<file path="src/rtl/mem_bus_ctrl_if.sv">
// CPU-side memory bus bundle: command, address and store data toward the controller,
// load data back to the CPU.
interface mem_bus_ctrl_if;
  logic [1:0]  mem_cmd;
  logic [8:0]  mem_addr;
  logic [15:0] write_data;
  logic [15:0] read_data;

  modport master (
    output mem_cmd,
    output mem_addr,
    output write_data,
    input  read_data
  );

  modport slave (
    input  mem_cmd,
    input  mem_addr,
    input  write_data,
    output read_data
  );
endinterface

</file>
<file path="src/rtl/mem_bus_ctrl.sv">
// Single-cycle memory bus controller: RAM, an LED output register and a synchronized switch port.
// Optional sticky bus error flag is built only when MEM_BUS_ERR_EN is defined.
module mem_bus_ctrl #(
  parameter int unsigned RAM_WORDS = 256,
  parameter logic [8:0]  LED_ADDR  = 9'h100,
  parameter logic [8:0]  SW_ADDR   = 9'h140
) (
  input  logic           clk,
  input  logic           reset,
  mem_bus_ctrl_if.slave  bus,
  input  logic [7:0]     sw,
  output logic [7:0]     leds,
  output logic           bus_err
);

  localparam int unsigned AddrW = (RAM_WORDS > 1) ? $clog2(RAM_WORDS) : 1;

  localparam logic [1:0] CmdNone  = 2'b00;
  localparam logic [1:0] CmdRead  = 2'b01;
  localparam logic [1:0] CmdWrite = 2'b10;
  localparam logic [1:0] CmdRsvd  = 2'b11;

  typedef enum logic [1:0] {StIdle = 2'd0, StRd = 2'd1, StWr = 2'd2} state_e;

  state_e      state;
  state_e      state_next;
  logic        rd_en;
  logic        wr_en;
  logic        in_ram;
  logic        in_led;
  logic        in_sw;
  logic [AddrW-1:0] ram_idx;
  logic [15:0] rd_value;
  logic [15:0] read_data;
  logic [7:0]  sw_meta;
  logic [7:0]  sw_sync;
  logic [15:0] ram [RAM_WORDS];

  // Address decode
  assign in_ram  = ({23'd0, bus.mem_addr} < RAM_WORDS);
  assign in_led  = (bus.mem_addr == LED_ADDR);
  assign in_sw   = (bus.mem_addr == SW_ADDR);
  assign ram_idx = bus.mem_addr[AddrW-1:0];

  // Access FSM: state register
  always_ff @(posedge clk) begin
    if (reset) begin
      state <= StIdle;
    end else begin
      state <= state_next;
    end
  end

  // Access FSM: next state depends only on the command presented this cycle
  always_comb begin
    state_next = state;
    unique case (bus.mem_cmd)
      CmdNone:  state_next = StIdle;
      CmdRead:  state_next = StRd;
      CmdWrite: state_next = StWr;
      CmdRsvd:  state_next = StIdle;
      default:  state_next = StIdle;
    endcase
  end

  // Access FSM: strobes for this edge, suppressed while in reset
  always_comb begin
    rd_en = 1'b0;
    wr_en = 1'b0;
    if (!reset) begin
      rd_en = (state_next == StRd);
      wr_en = (state_next == StWr);
    end
  end

  always_comb begin
    rd_value = 16'h0000;
    if (in_ram) begin
      rd_value = ram[ram_idx];
    end else if (in_sw) begin
      rd_value = {8'h00, sw_sync};
    end else if (in_led) begin
      rd_value = {8'h00, leds};
    end
  end

  // RAM is never cleared by reset; reads see the pre-write contents
  always_ff @(posedge clk) begin
    if (wr_en && in_ram) begin
      ram[ram_idx] <= bus.write_data;
    end
  end

  always_ff @(posedge clk) begin
    if (reset) begin
      read_data <= 16'h0000;
      leds      <= 8'h00;
      sw_meta   <= 8'h00;
      sw_sync   <= 8'h00;
    end else begin
      sw_meta <= sw;
      sw_sync <= sw_meta;
      if (rd_en) begin
        read_data <= rd_value;
      end
      if (wr_en && in_led) begin
        leds <= bus.write_data[7:0];
      end
    end
  end

  assign bus.read_data = read_data;

`ifdef MEM_BUS_ERR_EN
  logic err_hit;

  assign err_hit = (bus.mem_cmd == CmdRsvd)
                || ((rd_en || wr_en) && !in_ram && !in_led && !in_sw)
                || (wr_en && in_sw);

  always_ff @(posedge clk) begin
    if (reset) begin
      bus_err <= 1'b0;
    end else if (err_hit) begin
      bus_err <= 1'b1;
    end
  end
`else
  assign bus_err = 1'b0;
`endif

endmodule

</file>
<file path="src/flat_wrapper.sv">
// flat-port wrapper written by rule: the top's interface ports become plain ports
module mem_bus_ctrl_flat 
#(
  parameter int unsigned RAM_WORDS = 256,
  parameter logic [8:0]  LED_ADDR  = 9'h100,
  parameter logic [8:0]  SW_ADDR   = 9'h140
)
  (clk, reset, sw, leds, bus_err, bus_mem_cmd, bus_mem_addr, bus_write_data, bus_read_data);
  mem_bus_ctrl_if bus_i ();
  input  logic clk;
  input  logic reset;
  input  logic [7:0] sw;
  output logic [7:0] leds;
  output logic bus_err;
  input wire logic [$bits(bus_i.mem_cmd)-1:0] bus_mem_cmd;
  input wire logic [$bits(bus_i.mem_addr)-1:0] bus_mem_addr;
  input wire logic [$bits(bus_i.write_data)-1:0] bus_write_data;
  output wire logic [$bits(bus_i.read_data)-1:0] bus_read_data;
  assign bus_i.mem_cmd = bus_mem_cmd;
  assign bus_i.mem_addr = bus_mem_addr;
  assign bus_i.write_data = bus_write_data;
  assign bus_read_data = bus_i.read_data;
  mem_bus_ctrl #(.RAM_WORDS(RAM_WORDS), .LED_ADDR(LED_ADDR), .SW_ADDR(SW_ADDR)) u_core (.clk(clk), .reset(reset), .bus(bus_i), .sw(sw), .leds(leds), .bus_err(bus_err));
endmodule
</file>
<file path="config.mk">
export PLATFORM = asap7
export DESIGN_NAME = mem_bus_ctrl_flat
export DESIGN_NICKNAME = d
export VERILOG_FILES = /design/src/rtl/mem_bus_ctrl_if.sv /design/src/rtl/mem_bus_ctrl.sv /design/src/flat_wrapper.sv
export SDC_FILE = /design/constraint.sdc
export NUM_CORES = 2
export LEC_CHECK = 0
export BUFFER_PORTS_ARGS = -buffer_cell BUFx2_ASAP7_75t_R
export CAP_MARGIN = 0
export CORE_UTILIZATION = 50
export CORNER = WC
export CTS_CLUSTER_SIZE = 28
export DETAILED_ROUTE_END_ITERATION = 10
export PLACE_DENSITY = 0.67
export REMOVE_ABC_BUFFERS = 1
export SLEW_MARGIN = 20
export SYNTH_ARGS = -nofsm -noshare
export SYNTH_HDL_FRONTEND = slang
export SYNTH_SLANG_ARGS = --single-unit
</file>
<file path="constraint.sdc">
# times in ps, capacitances in fF
create_clock -name clk -period 670 [get_ports clk]
set_input_delay 100.5 -clock clk [delete_from_list [all_inputs] [get_ports clk]]
set_output_delay 100.5 -clock clk [all_outputs]
set_load 2 [all_outputs]
</file>
==> metrics.cfg <==
[worst_setup_path]
crit_top_cell = BUFx6f
rr_worst_depth = 8
start_kind = primary input
crit_type = in2reg
end_kind = flip-flop
crit_family = compound AO/OA/AOI/OAI gates
rrSetupSlack_ps = 143
slowest_stage = BUFx5
path_buf_inv = 4
cp_cell_sequence = BUFx8, BUFx6f, BUFx6f, BUFx5, NAND2x1, OA211x2, OA33x2, AO21x1, AND4x1, OA22x2, AO32x1
r2r-start = u_core.ram[95][6]
crit_required_ps = 837
cp.arrival_ps = 807
worstPathMaxFanout = 40
regToRegEndpoint = u_core.bus.read_data[6]
worst_path_largest_cell_delay_ps = 98

[placed_design]
hpwl_mm = 50.7
placed_cells_incl_taps = 22500
gp_congestion = 0.602
place_ws_ps = -121
port_buffers = 60
placed_area_sq_mm = 0.00283

[clock_network]
cts_htree_levels = 4
clk_pin_slew_ps = 24
cts.repair.resized = 0
cts_buffers = 231
cts_buffer_depth = 4
clk_latency_ps = 194
clock_sinks = 4136
cts_root_buf = BUFx16f
cts_tree = done

[route]
via_per_inst = 8.87
wl_m4_mm = 10.1
drtIter0Drc = 6115
m3_length_mm = 36.2
wl_per_cell_um = 3.27
detail_route.wirelength_mm = 75.2
vias = 204000
first_pass_iters = 6
m2_length_mm = 27.4
drtAntennaViolNets = 0
post-route-drc-count = 0

[power_and_ir_drop]
p_per_area_mw_per_mm2 = 4190
p_sw_mw = 2.72
switching_share_pct = 21.9
p_leak_nw = 40800
p_comb_share_pct = 8.4
internal_power_mw = 9.66
p_seq_share_pct = 47.7
pwr-share-clk_pct = 43.9
ir_drop_mv = 4.14

[synthesis]
syn_inst = 22200
synth_top_area_share_pct = 43.3
ys_seq_elements = 4136
synth.area.top_cells = DFFHQNx1 43%, AO21x1 11%, NAND2x1 9.9%
synth_cell_types = 32
synth_area_per_cell_sq_um = 0.126
synth.cell_area_sq_mm = 0.00279
ys_warn_count = 1
ys_seq_area_share_pct = 43.3
synth.largest_area_cell = DFFHQNx1

[layout]
multiInputGateArea_sq_mm = 0.00132
layout_commonest_cell = DFFHQNx1
num-fill-cells = 27400
finalNonFillerCells = 23000
layout-area-overhead-vs-synth_pct = 6.47
drive_above_1_share_pct = 30.5
finalNetCount = 22000
mostFrequentLayoutCells = 4136 x DFFHQNx1, 3471 x AO21x1, 3142 x NAND2x1
register_area_sq_mm = 0.00121
num_antenna_cells = 0
fin_area_sq_mm = 0.00297

[sta]
finalCriticalPeriod_ps = 641
post-route-period-util_pct = 95.6
tns_ps = 0
slew_headroom_pct = 20.8
skew_ps = 24.6
setup_slack_ps = 29.5
whs_ps = 30.7
fmax_mhz = 1560
drv_slew = 0
worstMarginPinSlew_ps = 254
finalHoldViolCount = 0
finalSetupViolations = 0
rsz0062_at_grt = no

[worst_hold_path]
min_from = bus_write_data[10]
holdPathStages = 3
min_to = u_core.ram[103][10]
hp-class = in2reg

[global_route]
grt_pass1_vias = 169000
grt_pass1_wl_mm = 107
grt_max_degree = 72
overflow = 0
grt_usage_pct = 14.6

[die]
initial_core_util_pct = 50.1
die-area_sq_mm = 0.00587
die_h_um = 76.6
coreArea_sq_mm = 0.00556
die_w_um = 76.6
rows = 276
ios = 62

[job]
cap_violations = 0

[outcome]
status = finished clean

-- power by group through the flow --
| stage | combinational [mW] | clock [mW] | sequential [mW] |
|---|---|---|---|
| after floorplan | 0.704 | 0 | 6.12 |
| after global placement | 1.02 | 0 | 6.12 |
| after detailed placement | 1.02 | 0 | 6.12 |
| after CTS | 1.03 | 5.45 | 5.93 |
| after global routing | 1.07 | 5.62 | 5.93 |
| final | 1.04 | 5.45 | 5.93 |
-- synthesized netlist by cell type --
cell,n
AND2x2,152
AND2x4,8
AND3x1,1144
AND4x1,60
AO21x1,3471
AO221x1,2
AO22x1,8
AO32x1,17
AO33x2,7
AOI211x1,1
AOI21x1,25
BUFx12f,9
BUFx2,1898
BUFx3,279
BUFx4f,33
BUFx6f,23
DFFHQNx1,4136
INVx1,2091
INVx2,2
NAND2x1,3142
NOR2x1,1265
OA211x2,2043
OA21x2,1773
OA22x2,15
OA33x2,498
OAI21x1,6
OAI22x1,2
OR2x2,8
OR3x1,12
OR4x1,18
OR5x1,1
TIELOx1,1
-- how the worst max path moves through the flow --
stage | from | to | slack [ps] | depth (start not counted)
after floorplan | bus_mem_addr[0] | u_core.ram[66][0] | -2982 | 5
after global placement | bus_mem_addr[1] | u_core.bus.read_data[8] | -119 | 11
after detailed placement | bus_mem_addr[1] | u_core.bus.read_data[8] | -121 | 11
after CTS | bus_mem_addr[1] | u_core.bus.read_data[8] | 90 | 11
after global routing | bus_mem_addr[1] | u_core.bus.read_data[8] | 34 | 11
final | bus_mem_addr[1] | u_core.bus.read_data[8] | 29 | 11
-- tightest hold or removal path: stages --
cell and delay, ps:
BUFx8 37, BUFx5 56, AO21x1 38
-- layout make-up --
type | instances | area share, %
well taps | 830 | 0.816
clock buffers | 369 | 4.26
repair buffers | 1819 | 6.54
multi-input cells | 13700 | 44.4
inverters | 2093 | 3.09
tie cells | 1 | 0.00147
flip-flops and latches | 4136 | 40.7
clock inverters | 58 | 0.268
-- logic make-up (layout without fill, tap and decap cells) --
kind of cell / Yosys count / in the layout / share of synthesized area [%]
AOI/OAI and AO/OA: 7868 / 7868 / 28.9
buffers and inverters: 4335 / 4339 / 9.47
DFF: 4136 / 4136 / 43.3
other: 1 / 1 / 0.00157
and+or+nand+nor: 5810 / 5810 / 18.3
-- timing repair --
action                                 CTS  global route
endpoints found under the hold margin  207             0
setup buffers                            0             0
hold buffers                            70             0
-- layer usage --
layer	track usage, %	part of all wire [%]	vias up
M7	0	0.0040	-
M6	0	0.013	4
M5	1.90	2.0	17
M4	3.90	13	857
M3	29.8	48	14300
M2	35.4	36	114000
M1	-	-	74700
-- flip-flops by register name, indices dropped and copies added (netlist names) --
register / count
u_core.sw_sync: 8
u_core.bus.read_data: 16
u_core.leds: 8
u_core.ram: 4096
u_core.sw_meta: 8
-- metrics by stage --
stage / total power, mW / util [%]
finish: 12.4 / 53.4
global route: 12.6 / 53.4
CTS: 12.4 / 53.4
detailed placement: 7.14 / 50.9
global placement: 7.14 / 50.8
floorplan: 6.82 / -
Note: power is estimated with default switching activity, not from simulation.
